`src/rtl/fwd_credit_adapter.sv`:
```
// fwd_credit_adapter: bridges a packet forwarder's request/ack read interface
// onto a P3-style packet memory port. Reads are credit limited so every issued
// read has a guaranteed slot in the local read-data FIFO. Packet handshake:
// IDLE offers the packet, GRANTED issues reads, DRAIN waits for all data to
// leave before pulsing done.
// Optional feature: define FWD_CREDIT_ADAPTER_PKTCNT_EN to add a 32-bit
// completed-packet counter output (pkt_count).
module fwd_credit_adapter #(
  parameter int PACKMEM_ADDR_WIDTH = 8,
  parameter int PACKMEM_DATA_WIDTH = 64,
  parameter int PLEN_WIDTH         = 32,
  parameter int ADDR_SHIFT         = 1,
  parameter int FIFO_DEPTH         = 4
) (
  input  logic                                     clk,
  input  logic                                     rst,
  // forwarder side
  input  logic [PACKMEM_ADDR_WIDTH-1:0]            fwd_addr,
  input  logic                                     fwd_rd_en,
  input  logic                                     fwd_done,
  input  logic                                     rdy_for_fwd_ack,
  input  logic                                     fwd_rd_data_rdy,
  output logic                                     rdy_for_fwd,
  output logic                                     fwd_rd_ok,
  output logic [PACKMEM_DATA_WIDTH-1:0]            fwd_rd_data,
  output logic                                     fwd_rd_data_vld,
  output logic [PLEN_WIDTH-1:0]                    fwd_bytes,
  // packet memory (P3) side
  output logic [PACKMEM_ADDR_WIDTH+ADDR_SHIFT-1:0] addr,
  output logic                                     rd_en,
  output logic                                     done,
  output logic                                     rdy_ack,
  input  logic                                     rdy,
  input  logic                                     rd_data_vld,
  input  logic [PACKMEM_DATA_WIDTH-1:0]            rd_data,
  input  logic [PLEN_WIDTH-1:0]                    bytes
`ifdef FWD_CREDIT_ADAPTER_PKTCNT_EN
  ,
  output logic [31:0]                              pkt_count
`endif
);

  localparam int CW = $clog2(FIFO_DEPTH + 1);  // counter width, holds 0..FIFO_DEPTH
  localparam int PW = $clog2(FIFO_DEPTH);      // FIFO pointer width

  typedef enum logic [1:0] {
    IDLE    = 2'd0,
    GRANTED = 2'd1,
    DRAIN   = 2'd2
  } state_t;

  state_t state, state_nxt;

  logic [CW-1:0] outstanding;
  logic [CW-1:0] fifo_count;
  logic [PW-1:0] wr_ptr, rd_ptr;
  logic [PACKMEM_DATA_WIDTH-1:0] mem [FIFO_DEPTH];

  logic [CW:0] credit_used;
  logic        credit_ok;
  logic        push, pop;
  logic        drained;
  logic        grant;

  // Reads in flight plus words already buffered must never exceed the FIFO,
  // so a returning word always has room.
  assign credit_used = {1'b0, outstanding} + {1'b0, fifo_count};
  assign credit_ok   = (credit_used < (CW+1)'(FIFO_DEPTH));

  // Data returning with nothing outstanding is stale (e.g. after a reset
  // mid-packet) and is dropped.
  assign push    = rd_data_vld & (outstanding != '0) & ~rst;
  assign pop     = fwd_rd_data_vld & fwd_rd_data_rdy;
  assign drained = (outstanding == '0) & (fifo_count == '0);

  assign addr            = {fwd_addr, {ADDR_SHIFT{1'b0}}};
  assign rd_en           = fwd_rd_en & fwd_rd_ok;
  assign fwd_rd_data_vld = ~rst & (fifo_count != '0);
  assign fwd_rd_data     = mem[rd_ptr];
  assign grant           = rdy & rdy_for_fwd_ack;

  // State register.
  always_ff @(posedge clk or posedge rst) begin
    if (rst) state <= IDLE;
    else     state <= state_nxt;
  end

  // Next state and handshake/credit outputs; everything held low in reset.
  always_comb begin
    state_nxt   = state;
    rdy_for_fwd = 1'b0;
    rdy_ack     = 1'b0;
    fwd_rd_ok   = 1'b0;
    unique case (state)
      IDLE: begin
        rdy_for_fwd = rdy;
        rdy_ack     = grant;
        if (grant) state_nxt = GRANTED;
      end
      GRANTED: begin
        fwd_rd_ok = credit_ok;
        if (fwd_done) state_nxt = DRAIN;
      end
      DRAIN: begin
        if (drained) state_nxt = IDLE;
      end
      default: state_nxt = IDLE;
    endcase
    if (rst) begin
      rdy_for_fwd = 1'b0;
      rdy_ack     = 1'b0;
      fwd_rd_ok   = 1'b0;
    end
  end

  // Outstanding read tracker: issue increments, accepted return decrements.
  always_ff @(posedge clk or posedge rst) begin
    if (rst) begin
      outstanding <= '0;
    end else begin
      case ({rd_en, push})
        2'b10:   outstanding <= outstanding + 1'b1;
        2'b01:   outstanding <= outstanding - 1'b1;
        default: outstanding <= outstanding;
      endcase
    end
  end

  // FIFO pointers and occupancy.
  always_ff @(posedge clk or posedge rst) begin
    if (rst) begin
      wr_ptr     <= '0;
      rd_ptr     <= '0;
      fifo_count <= '0;
    end else begin
      if (push) wr_ptr <= wr_ptr + 1'b1;
      if (pop)  rd_ptr <= rd_ptr + 1'b1;
      case ({push, pop})
        2'b10:   fifo_count <= fifo_count + 1'b1;
        2'b01:   fifo_count <= fifo_count - 1'b1;
        default: fifo_count <= fifo_count;
      endcase
    end
  end

  // FIFO storage; contents are meaningless while empty so no reset.
  always_ff @(posedge clk) begin
    if (push) mem[wr_ptr] <= rd_data;
  end

  // Packet length captured at the grant handshake.
  always_ff @(posedge clk or posedge rst) begin
    if (rst)        fwd_bytes <= '0;
    else if (grant && state == IDLE) fwd_bytes <= bytes;
  end

  // One-cycle done pulse coincident with the return to IDLE.
  always_ff @(posedge clk or posedge rst) begin
    if (rst) done <= 1'b0;
    else     done <= (state == DRAIN) & drained;
  end

`ifdef FWD_CREDIT_ADAPTER_PKTCNT_EN
  // Completed-packet counter, wraps naturally at 32 bits.
  always_ff @(posedge clk or posedge rst) begin
    if (rst)       pkt_count <= '0;
    else if (done) pkt_count <= pkt_count + 32'd1;
  end
`endif

endmodule

```
`config.mk`:
```
export PLATFORM = ihp-sg13g2
export DESIGN_NAME = fwd_credit_adapter
export DESIGN_NICKNAME = d
export VERILOG_FILES = /design/src/rtl/fwd_credit_adapter.sv
export SDC_FILE = /design/constraint.sdc
export NUM_CORES = 1
export LEC_CHECK = 0
export BUFFER_PORTS_ARGS = -buffer_cell sg13g2_buf_2
export CAP_MARGIN = 20
export CORE_MARGIN = 20
export CORE_UTILIZATION = 40
export DETAILED_ROUTE_END_ITERATION = 7
export GPL_ROUTABILITY_DRIVEN = 1
export PLACE_DENSITY_LB_ADDON = 0.1
export SLEW_MARGIN = 20
export SYNTH_ARGS = -nofsm -noshare
export SYNTH_HDL_FRONTEND = slang
export SYNTH_SLANG_ARGS = --single-unit
```
`constraint.sdc`:
```
create_clock -name clk -period 1.32 [get_ports clk]
set_input_delay 0.066 -clock clk [delete_from_list [all_inputs] [get_ports clk]]
set_output_delay 0.066 -clock clk [all_outputs]
set_load 0.05 [all_outputs]
```
# Yosys cells after proc, flatten, opt, wreduce, memory -nomap -nowiden
# Memory sizes are Yosys's and may differ from the RTL's.
# Cells that the tools add are included.
# Widths: inputs -> output; s select.
[word_totals]
mem_count = 1
word_cells = 57
reg_bits = 45
in_bits = 112
latchBits = 0
ram_bits = 256
mem_bits_ro = 0
output_inout_bits = 111
[mem_list]
columns = ["name", "depth", "width", "read_ports", "rd_ports_with_merged_regs", "wr", "line", "rtl"]
rows = [
  ["mem", 4, 64, 1, 0, 1, "57", "logic [PACKMEM_DATA_WIDTH-1:0] mem [FIFO_DEPTH];"],
]
[op_classes]
n_reduce_logical = 9
add_sub_neg = 7
mul = 0
bitwise_logic = 9
n_mux = 14
shift = 0
n_eq_ne = 9
order_cmp = 1
div_mod_pow = 0
[op_table]
columns = ["op", "count"]
rows = [
  ["$pmux 3 s2", 2],
  ["$and 1x1->1", 8],
  ["$mux 1", 8],
  ["$add 3x1->3 const B", 2],
  ["$eq 2x1->1 const B", 3],
  ["$eq 2x2->1 const B", 3],
  ["$logic_not 3->1", 2],
  ["$mux 2", 3],
  ["$ne 2x2->1 const B", 3],
  ["$pmux 2 s3", 1],
  ["$reduce_bool 3->1", 2],
  ["$sub 3x1->3 const B", 2],
  ["$add 2x1->2 const B", 2],
  ["$add 3x3->4", 1],
  ["$lt 4x3->1 const B", 1],
  ["$reduce_bool 2->1", 2],
  ["$reduce_and 3->1", 1],
  ["$logic_not 2->1", 1],
  ["$logic_and 1x1->1", 1],
  ["$not 1->1", 1],
]

# Logic depth before layout (Yosys ltp)
# Gate-level depths: netlist of the first run.
[logic_depth]
depth_word = 7
depth_mapped = 8
mapped_depth_nobuf = 5

# Least setup slack after synthesis of the first run
# OpenSTA, ideal clock, no wires.
[synth_path]
path_type = "input-to-output"
from = "input rst"
to = "output rdy_ack"
required_time_ns = 1.254
n_path_buf = 0
path_stages = 3
arrival_ns = 1.399
slack_ns = -0.145
path_cell_list = "inv_1 and2_1 and2_1"
[synth_between]
elab_chain_len = 1
[synth_lines]
columns = ["element", "line", "rtl"]
rows = [
  ["start: declaration", "16", "input logic rst,"],
  ["$mux 1", "109", "if (rst) begin"],
  ["end: declaration", "32", "output logic rdy_ack,"],
]
# No other way between the ends.

# Worst setup path after layout of the first run
[layout_path]
from = "register state[1]"
to = "output rd_en"
[layout_between]
elab_chain_len = 4
[layout_lines]
columns = ["element", "line", "rtl"]
rows = [
  ["start: declaration", "52", "state_t state, state_nxt;"],
  ["start signal: assignment", "85", "else state <= state_nxt;"],
  ["$eq 2x1->1", "94", "unique case (state)"],
  ["$mux 1", "94", ""],
  ["$mux 1", "109", ""],
  ["$and 1x1->1", "77", "assign rd_en = fwd_rd_en & fwd_rd_ok;"],
  ["end: declaration", "30", "output logic rd_en,"],
]
# No other way between the ends.

==> results of run 1 <==
[synth_stat cells (all sizes together), types with 2 or more instances]
cell | count | area (um^2)
and2 | 3 | 27.22
inv | 10 | 54.43
a21oi | 4 | 36.29
nand3 | 2 | 18.14
or2 | 2 | 19.96
xnor2 | 8 | 116.1
and4 | 2 | 29.03
dfrbpq | 301 | 14750
nand2 | 5 | 39.92
nor2b | 3 | 27.22
nand2b | 4 | 41.73
buf | 60 | 1216
a22oi | 3 | 32.55
nor3 | 7 | 92.53
mux2 | 289 | 5245
nor2 | 6 | 50.80
mux4 | 64 | 2439
o21ai | 3 | 27.22
[power groups by stage]
stage | registers [W] | logic (W) | clock network, W
after global routing | 0.0204 | 0.0153 | 0.00805
after detailed placement | 0.0201 | 0.0138 | 0
after global placement | 0.0201 | 0.0137 | 0
after CTS | 0.0201 | 0.0143 | 0.00770
after floorplan | 0.0203 | 0.00989 | 0
final | 0.0200 | 0.0144 | 0.00758
[what timing repair did]
item	in CTS	in global routing
hold endpoints to repair	291	0
setup buffers	0	5
setup endpoints to repair	63	67
resized for setup	33	32
pin swaps	0	2
hold buffers	98	0
[kinds of logic (layout without fill, tap and decap cells)]
kind of cell,after synthesis,count (layout),synth area share
muxes,353,353,0.3159
xor gates and xnor gates,9,9,0.005371
other,2,257,0.0005968
buffers and inverters,70,461,0.05222
DFF,301,301,0.6063
AOI/OAI and AO/OA,10,10,0.003949
and+or+nand+nor,37,37,0.01567
[sequential cells by signal, indices dropped and copies added, names as in the netlist]
signal,cells
mem,256
fwd_bytes,32
fifo_count,3
outstanding,3
rd_ptr,2
state,2
wr_ptr,2
done,1
[stage by stage]
stage               hold slack [ps]  setup slack [ps]  total power (W)  cells
CTS                           38.77            -37.52          0.04209   1424
global route                  39.26            -41.90          0.04374   1428
floorplan                     147.4             238.0          0.03019   1037
global placement              132.2             79.02          0.03386   1276
detailed placement            132.2             50.32          0.03390   1276
finish                        68.28             54.55          0.04199   1428
[metal layers]
layer / vias to the layer above / routed length [um]
Metal4: 0 / 188
Metal2: 3363 / 22240
Metal5: - / 0
Metal1: 4223 / -
Metal3: 10 / 20560
[final cells by class]
class	instances	area [um^2]	share of cell area
sequential	301	14750	0.4632
inverter	10	56.25	0.001766
multi-input combinational	409	8308	0.2609
clock buffer	50	2050	0.06438
tie	257	1865	0.05857
timing repair buffer	401	4817	0.1513
[worst register-to-register path, delay by kind of cell, from the launching register on]
family                 cells  stage delay (ps)
AND/OR/NAND/NOR            3              380
multiplexers               1              190
buffers and inverters      2              300
flip-flops                 1              230
[path summary, 6_finish.rpt]
| kind | cells past startpoint | slack [ps] | endpoint | start |
|---|---|---|---|---|
| max in group asynchronous | 4 | 840 | fwd_bytes[5]$_DFFE_PP0P_ | rst |
| min | 4 | 70 | outstanding[2]$_DFFE_PP0P_ | rd_data_vld |
| min reg2reg | 1 | 310 | mem[3][20]$_DFFE_PP_ | mem[3][20]$_DFFE_PP_ |
| min in group asynchronous | 3 | 180 | fifo_count[2]$_DFFE_PP0P_ | rst |
| max | 6 | 50 | rd_en | state[1]$_DFFE_PP0P_ |
| max reg2reg | 6 | 110 | mem[0][14]$_DFFE_PP_ | outstanding[0]$_DFFE_PP0P_ |
==> summary.md, run 1 <==
| Metric | Value |
|---|---|
| Status | finished clean |
| Gate count of the mapped netlist | 782 |
| Number of buffers created by CTS | 47 |
| Top FF cell, synth | sg13g2_dfrbpq_1 |
| Metal3 capacity usage during global routing | 0.1201 |
| Clock Skew | 6.450 ps |
| Final Net Count | 1539 |
| Layout fillers | 3058 |
| Net switching component of the power | 0.01142 W |
| Post-synthesis cell type count | 34 |
| Max-cap viol count | 0 |
| Non-Filler Cell Area, Final | 0.03185 mm^2 |
| Clock-pin transition on the worst setup and hold timing paths | 20 ps |
| Most common cell after layout, fill and taps aside | sg13g2_dfrbpq_1 |
| Final GP Congestion | 0.5454 |
| Top library cells by usage in the layout, fill and taps aside | sg13g2_dfrbpq_1 (298), sg13g2_mux2_1 (288), sg13g2_tiehi (256) |
| Rel. slew slack | 0.9034 |
| Worst path slowest cell | sg13g2_dfrbpq_2 |
| Number of pins with negative max-slew slack in the final report | 0 |
| Portion of the post-synthesis area used by sequential elements | 0.6063 |
| Internal power of the cells | 0.03058 W |
| Per-instance average area after synthesis | 31.10 um^2 |
| Antenna violations before repair | 0 |
| Minimum clock period after layout | 1265 ps |
| Routing usage on Metal4 | 0 |
| Boundary Pins | 223 |
| Comb power frac | 0.343 |
| Metal2 GRT Util | 0.1573 |
| Post-layout util | 0.5346 |
| Largest delay contributor family on the critical path | simple AND/OR/NAND/NOR gates |
| Die outline area | 0.08213 mm^2 |
| Average wire per cell in the routed design | 30.10 um |
| WS Path Type | reg2out |
| CP required | 1250 ps |
| 1st-pass router iterations | 4 |
| Gr ovfl total | 0 |
| Class of the tightest hold or removal check | in2reg |
| Standard-cell row count | 64 |
| Largest stage delay, worst path | 200 ps |
| Global-route total usage across every layer | 0.06850 |
| Worst Setup End Kind | primary output |
| Core Area | 0.05957 mm^2 |
| I/O Buffers | 205 |
| Slew at the pin with the worst max-slew slack | 242.3 ps |
| Count of buffer and inverter cells on the critical path | 3 |
| Area post-placement | 0.02780 mm^2 |
| Ratio of cells with drive above 1 in the final layout | 0.2360 |
| Cell Area, Synth | 0.02432 mm^2 |
| Fin. Hold Viols | 0 |
| Final Cycle Share | 0.9587 |
| Post-Route Setup TNS | 0 ps |
| Largest net degree at the start of global routing | 9 |
| Via count of the first global-routing pass | 8934 |
| Power density over the cells | 1319 mW/mm^2 |
| Detailed Route Iter0 Violations | 213 |
| Number of synthesized register bits | 301 |
| Relative contribution of the clock network to total power | 0.181 |
| Critical Path Source Type | flip-flop |
| Final antenna-violating net count | 0 |
| LEAKAGE | 2001 nW |
| Critical path, cell by cell | nand2b_2, nor4_2, nand3b_1, buf_2, inv_1, buf_4 |
| Global-route wire length before repair | 64.92 mm |
| H-tree level count | 3 |
| Sum of net half-perimeters after detailed placement | 31.72 mm |
| Maximum clock insertion buffer count | 3 |
| Chip height | 286.6 um |
| Number of design rule violations left after detail routing | 0 |
| Growth of design area from synthesis to finish | 30.94% |
| Effective utilization at floorplan | 0.4083 |
| Maximum achievable frequency | 790.2 MHz |
| Power share of the sequential group | 0.476 |
| Per-cell via count in the routed design | 5.319 |
| Worst IR Drop VDD | 12.97 mV |
| TritonCTS clock tree | built |
| Pins over their fanout limit | 0 |
| Synthesis warning total | 1 |
| Die W | 286.6 um |
| Clock insertion delay at the later pin of the skew report | 310 ps |
| Total wire length | 42.99 mm |
| Unrepaired setup endpoints after global routing | yes |
| Clk sink count | 301 |
| Grt peak-use layer | Metal2 |
| Peak fanout along the critical path | 5 |
| Worst EP arrival | 1200 ps |
| Endpoints failing setup | 0 |
| Switching part of the total power | 0.2719 |
| Tap cell instance count | 0 |
| ANT cells | 0 |
| Root Buffer | sg13g2_buf_8 |
| Vias | 7596 |
(Power assumes the default switching activity.)
==> run 2: changes to the inputs <==
--- a/config.mk
+++ b/config.mk
@@ -8,7 +8,7 @@
 export BUFFER_PORTS_ARGS = -buffer_cell sg13g2_buf_2
 export CAP_MARGIN = 20
 export CORE_MARGIN = 20
-export CORE_UTILIZATION = 40
+export CORE_UTILIZATION = 51
 export DETAILED_ROUTE_END_ITERATION = 7
 export GPL_ROUTABILITY_DRIVEN = 1
 export PLACE_DENSITY_LB_ADDON = 0.1
==> summary.md, run 2 (synthesis gave the netlist of run 1 again) <==
| Metric | Value |
|---|---|
| Crit path launch | outstanding[2]$_DFFE_PP0P_ |
| Worst Setup End Kind | flip-flop |
| Global-route wire length before repair | 63.37 mm |
| Antenna violations before repair | 0 |
| Crit path to | mem[0][58]$_DFFE_PP_ |
| Metal2 GRT Util | 0.1911 |
| Peak fanout along the critical path | 8 |
| Pins over their fanout limit | 0 |
| Number of pins with negative max-slew slack in the final report | 0 |
| Tap cell instance count | 0 |
| 1st-pass router iterations | 4 |
| Layout fillers | 1952 |
| Largest registers | mem (256), fwd_bytes (32) |
| Average wire per cell in the routed design | 29.31 um |
| Cell depth of the worst flop-to-flop path | 7 |
| Final GP Congestion | 0.5962 |
| Metal3 capacity usage during global routing | 0.1413 |
| H-tree level count | 3 |
| CP required | 1510 ps |
| Clk sink count | 301 |
| Grt peak-use layer | Metal2 |
| Growth of design area from synthesis to finish | 30.70% |
| I/O Buffers | 205 |
| Effective utilization at floorplan | 0.5180 |
| ANT cells | 0 |
| Routing usage on Metal4 | 0 |
| PnR Total Power | 0.04167 W |
| Clock Skew | 9.528 ps |
| Unrepaired setup endpoints after global routing | yes |
| TritonCTS clock tree | built |
| Number of flip-flops in the largest register | 256 |
| Sum of net half-perimeters after detailed placement | 30.73 mm |
| Detailed Route Iter0 Violations | 233 |
| Status | finished clean |
| Fin. Hold Viols | 0 |
| Dpl cells | 1273 |
| Root Buffer | sg13g2_buf_8 |
| Chip height | 258.4 um |
| Most common cell after layout, fill and taps aside | sg13g2_dfrbpq_1 |
| Layout Cells excl Fill | 1428 |
| Ratio of cells with drive above 1 in the final layout | 0.2409 |
| LEAKAGE | 1240 nW |
| Total wire length | 41.86 mm |
| Final Net Count | 1539 |
| Die outline area | 0.06676 mm^2 |
| Rel. slew slack | 0.8832 |
| Slew at the pin with the worst max-slew slack | 292.9 ps |
| Per-cell via count in the routed design | 5.388 |
| Post-layout util | 0.6771 |
| Worst EP arrival | 1430 ps |
| Worst IR Drop VDD | 16.50 mV |
| Boundary Pins | 223 |
| Clock insertion delay at the later pin of the skew report | 300 ps |
| Class of the tightest hold or removal check | in2reg |
| Maximum achievable frequency | 801.7 MHz |
| Minimum clock period after layout | 1247 ps |
| Maximum clock insertion buffer count | 3 |
| Final Cycle Share | 0.9449 |
| Critical Path Source Type | flip-flop |
| Standard-cell row count | 57 |
| Die W | 258.4 um |
| Final antenna-violating net count | 0 |
| Global-route total usage across every layer | 0.08195 |
| Non-Filler Cell Area, Final | 0.03179 mm^2 |
| WS Path Type | reg2reg |
| Power density over the cells | 1311 mW/mm^2 |
| Gr ovfl total | 0 |
| Core Area | 0.04695 mm^2 |
| Area post-placement | 0.02778 mm^2 |
| Number of buffers created by CTS | 47 |
| Max-cap viol count | 0 |
| Largest net degree at the start of global routing | 9 |
| Biggest register | mem |
| Endpoints failing setup | 0 |
| Worst R2R Start | outstanding[2]$_DFFE_PP0P_ |
| Top library cells by usage in the layout, fill and taps aside | sg13g2_dfrbpq_1 (298), sg13g2_mux2_1 (288), sg13g2_tiehi (256) |
| Clock-pin transition on the worst setup and hold timing paths | 30 ps |
| Minimum setup slack among reg-to-reg paths | 70 ps |
| Vias | 7694 |
| Number of design rule violations left after detail routing | 0 |
| Capture instance of the worst register-to-register path | mem[0][58]$_DFFE_PP_ |
| Via count of the first global-routing pass | 8800 |
## run 2: how the worst min path moves through the flow
stage          cells after the start            start  slack [ps]                        end
2_1_floorplan                      1         fwd_done         150       state[0]$_DFFE_PP0P_
3_3_place_gp                       0      fwd_addr[4]         130                    addr[5]
3_5_place_dp                       0      fwd_addr[4]         130                    addr[5]
4_1_cts                            4  fwd_rd_data_rdy           5  fifo_count[2]$_DFFE_PP0P_
5_1_grt                            4  fwd_rd_data_rdy          10  fifo_count[2]$_DFFE_PP0P_
6_report                           4  fwd_rd_data_rdy          30  fifo_count[2]$_DFFE_PP0P_
## run 2: cell type report
type | count | area [um^2] | share of cell area
flip-flops and latches | 301 | 14750 | 0.4640
inverters | 10 | 58.06 | 0.001826
repair buffers | 401 | 4763 | 0.1498
clock buffers | 50 | 2050 | 0.06449
tie cells | 257 | 1865 | 0.05867
multi-input cells | 409 | 8303 | 0.2612
## run 2: worst max-delay path, stage by stage, from the launching register on
cell and delay [ps]:
sg13g2_dfrbpq_1 220, sg13g2_nor3_2 90, sg13g2_or2_2 170, sg13g2_nor3_2 100, sg13g2_buf_1 100, sg13g2_buf_4 140, sg13g2_buf_2 140, sg13g2_mux2_1 170
## run 2: stage by stage
step	setup slack (ps)	TNS (ps)	hold slack, ps
after detailed placement	-18.46	-142.6	132.2
final	72.71	0	30.81
after CTS	-13.47	-14.34	5.354
after global placement	-0.7373	-1.361	132.2
after global routing	-50.02	-50.25	12.96
after floorplan	238.0	0	147.4
## run 2: power by group
part / internal (W) / total [W] / switching, W
Combinational: 0.00693 / 0.0142 / 0.00724
Clock: 0.00494 / 0.00749 / 0.00255
Sequential: 0.0185 / 0.0200 / 0.00154
Total: 0.0303 / 0.0417 / 0.0113
## run 2: repair_timing
item	in CTS	in global routing
gates cloned	0	0
pin swaps	1	3
resized for setup	21	41
setup endpoints to repair	47	121
endpoints found under the hold margin	289	0
hold buffers	97	0
setup buffers	1	7
## run 2: per-layer routing
| layer | up-vias | part of all wire | wire length (um) |
|---|---|---|---|
| Metal1 | 4223 | - | - |
| Metal2 | 3433 | 0.52 | 21830 |
| Metal3 | 38 | 0.47 | 19830 |
| Metal4 | 0 | 0.0050 | 208 |
| Metal5 | - | 0 | 0 |
==> run 3: changes to the inputs <==
--- a/config.mk
+++ b/config.mk
@@ -11,7 +11,7 @@
 export CORE_UTILIZATION = 51
 export DETAILED_ROUTE_END_ITERATION = 7
 export GPL_ROUTABILITY_DRIVEN = 1
-export PLACE_DENSITY_LB_ADDON = 0.1
+export PLACE_DENSITY = 0.78
 export SLEW_MARGIN = 20
 export SYNTH_ARGS = -nofsm -noshare
 export SYNTH_HDL_FRONTEND = slang
==> summary.md, run 3 (synthesis gave the netlist of run 1 again) <==
| Metric | Value |
|---|---|
| Status | finished clean |
| Fin. Hold Viols | 0 |
| Worst path slowest cell | sg13g2_dfrbpq_1 |
| Endpoints failing setup | 0 |
| Maximum clock insertion buffer count | 3 |
| Area post-placement | 0.02779 mm^2 |
| Post-layout util | 0.6765 |
| Effective utilization at floorplan | 0.5180 |
| Internal power of the cells | 0.03032 W |
| Clk sink count | 301 |
| Pins over their fanout limit | 0 |
| Worst slack at placement | 10.06 ps |
| Post-Route Setup TNS | 0 ps |
| Gr ovfl total | 0 |
| Max-cap viol count | 0 |
| Biggest register | mem |
| Die outline area | 0.06676 mm^2 |
| Layout fillers | 1937 |
| Critical path, cell by cell | nand2b_1, nor4_2, nand3b_1, buf_1, inv_1, buf_4 |
| Switching part of the total power | 0.2748 |
| Vias | 7777 |
| I/O Buffers | 205 |
| Critical Path Source Type | flip-flop |
| Worst EP arrival | 1210 ps |
| TritonCTS clock tree | built |
| Die W | 258.4 um |
| Routed wl Metal3 | 19.19 mm |
| Core Area | 0.04695 mm^2 |
| Clock insertion delay at the later pin of the skew report | 300 ps |
| Class of the tightest hold or removal check | in2reg |
| Antenna violations before repair | 0 |
| 1st-pass router iterations | 4 |
| Number of flip-flops in the largest register | 256 |
| Top library cells by usage in the layout, fill and taps aside | sg13g2_dfrbpq_1 (299), sg13g2_mux2_1 (288), sg13g2_tiehi (256) |
| Largest registers | mem (256), fwd_bytes (32) |
| Largest delay contributor family on the critical path | simple AND/OR/NAND/NOR gates |
| Final antenna-violating net count | 0 |
| Global-route total usage across every layer | 0.08541 |
| Via count of the first global-routing pass | 8896 |
| Count of buffer and inverter cells on the critical path | 3 |
| Comb power frac | 0.340 |
| Setup ws final | 46.79 ps |
| Sum of net half-perimeters after detailed placement | 31.25 mm |
| Largest stage delay, worst path | 200 ps |
| ANT cells | 0 |
| Largest net degree at the start of global routing | 9 |
| Final Net Count | 1536 |
| Ratio of cells with drive above 1 in the final layout | 0.2344 |
| WS Path Type | reg2out |
| Net switching component of the power | 0.01149 W |
| Number of design rule violations left after detail routing | 0 |
| Metal4 layer wire length in the routed design | 415 um |
| H-tree level count | 3 |
| Per-cell via count in the routed design | 5.458 |
| CP required | 1250 ps |
| Average wire per cell in the routed design | 30.44 um |
| Final Cycle Share | 0.9646 |
| Area occupied by registers | 0.01475 mm^2 |
| Clock Skew | 5.994 ps |
| Layout Cells excl Fill | 1425 |
| Relative contribution of the clock network to total power | 0.180 |
| Number of buffers created by CTS | 47 |
| Power density over the cells | 1316 mW/mm^2 |
| Final GP Congestion | 0.5497 |
| Minimum clock period after layout | 1273 ps |
| Worst Setup End Kind | primary output |
| Dpl cells | 1271 |
| Non-Filler Cell Area, Final | 0.03176 mm^2 |
| Standard-cell row count | 57 |
| Worst IR Drop VDD | 15.20 mV |
| Root Buffer | sg13g2_buf_8 |
| Most common cell after layout, fill and taps aside | sg13g2_dfrbpq_1 |
| Number of pins with negative max-slew slack in the final report | 0 |
| LEAKAGE | 1244 nW |
| Sum of routed wire segments on Metal2 | 23.76 mm |
| Maximum achievable frequency | 785.4 MHz |
| Rel. slew slack | 0.8798 |
| Growth of design area from synthesis to finish | 30.60% |
| Total wire length | 43.37 mm |
| Peak fanout along the critical path | 5 |
| Power share of the sequential group | 0.480 |
| Boundary Pins | 223 |
| Global-route wire length before repair | 65.87 mm |
| Clock-pin transition on the worst setup and hold timing paths | 30 ps |
| Multi-input logic area | 0.008308 mm^2 |
| Tap cell instance count | 0 |
| Slew at the pin with the worst max-slew slack | 301.3 ps |
| Detailed Route Iter0 Violations | 260 |
| Unrepaired setup endpoints after global routing | yes |
| Chip height | 258.4 um |
run 3: changes by cell type in the layout (fill, tap and decap cells not counted), sizes merged:
cell / delta
buf: -4
dlygate4sd3: +1
run 3: worst min-delay path, delay by kind of cell:
kind / cells / cell delay (ps)
buffers and inverters: 1 / 80
AND/OR/NAND/NOR: 1 / 100
XOR/XNOR: 1 / 70
run 3: final cells by class:
cell class                 count  share of cell area
tie                          257             0.05872
timing repair buffer         398              0.1491
inverter                      10            0.001771
clock buffer                  50             0.06455
multi-input combinational    409              0.2616
sequential                   301              0.4643
run 3: path summary, 6_finish.rpt:
kind | endpoint | startpoint | slack [ps] | depth (start not counted)
setup reg to reg | mem[2][60]$_DFFE_PP_ | outstanding[0]$_DFFE_PP0P_ | 90 | 6
hold reg to reg | mem[2][13]$_DFFE_PP_ | mem[2][13]$_DFFE_PP_ | 310 | 1
setup / recovery | rd_en | state[1]$_DFFE_PP0P_ | 50 | 6
max in group asynchronous | fwd_bytes[1]$_DFFE_PP0P_ | rst | 870 | 4
min in group asynchronous | outstanding[1]$_DFFE_PP0P_ | rst | 60 | 2
hold / removal | rd_ptr[0]$_DFFE_PP0P_ | rst | 40 | 3
run 3: per-layer routing:
metal / track usage / part of all wire / vias to the layer above
Metal4: 0.0009806 / 0.0096 / 0
Metal1: - / - / 4227
Metal2: 0.2103 / 0.55 / 3496
Metal5: 0 / 0 / -
Metal3: 0.1377 / 0.44 / 54
run 3: per-stage QoR:
step                hold slack [ps]  power [W]
finish                        43.84    0.04181
detailed placement            132.2    0.03387
global placement              132.2    0.03360
global route                  31.37    0.04337
floorplan                     147.4    0.03019
CTS                           17.38    0.04180
run 3: what timing repair did:
item / in CTS / in global routing
hold buffers: 98 / 0
setup buffers: 0 / 6
setup endpoints to repair: 58 / 134
gates resized for setup: 22 / 33
endpoints found under the hold margin: 291 / 0
pin swaps: 0 / 3
run 3: power groups by stage:
stage | Sequential [W] | Clock [W] | Combinational, W
5_1_grt | 0.0205 | 0.00788 | 0.0150
3_3_place_gp | 0.0200 | 0 | 0.0136
4_1_cts | 0.0201 | 0.00760 | 0.0141
6_report | 0.0201 | 0.00751 | 0.0142
2_1_floorplan | 0.0203 | 0 | 0.00989
3_5_place_dp | 0.0202 | 0 | 0.0137
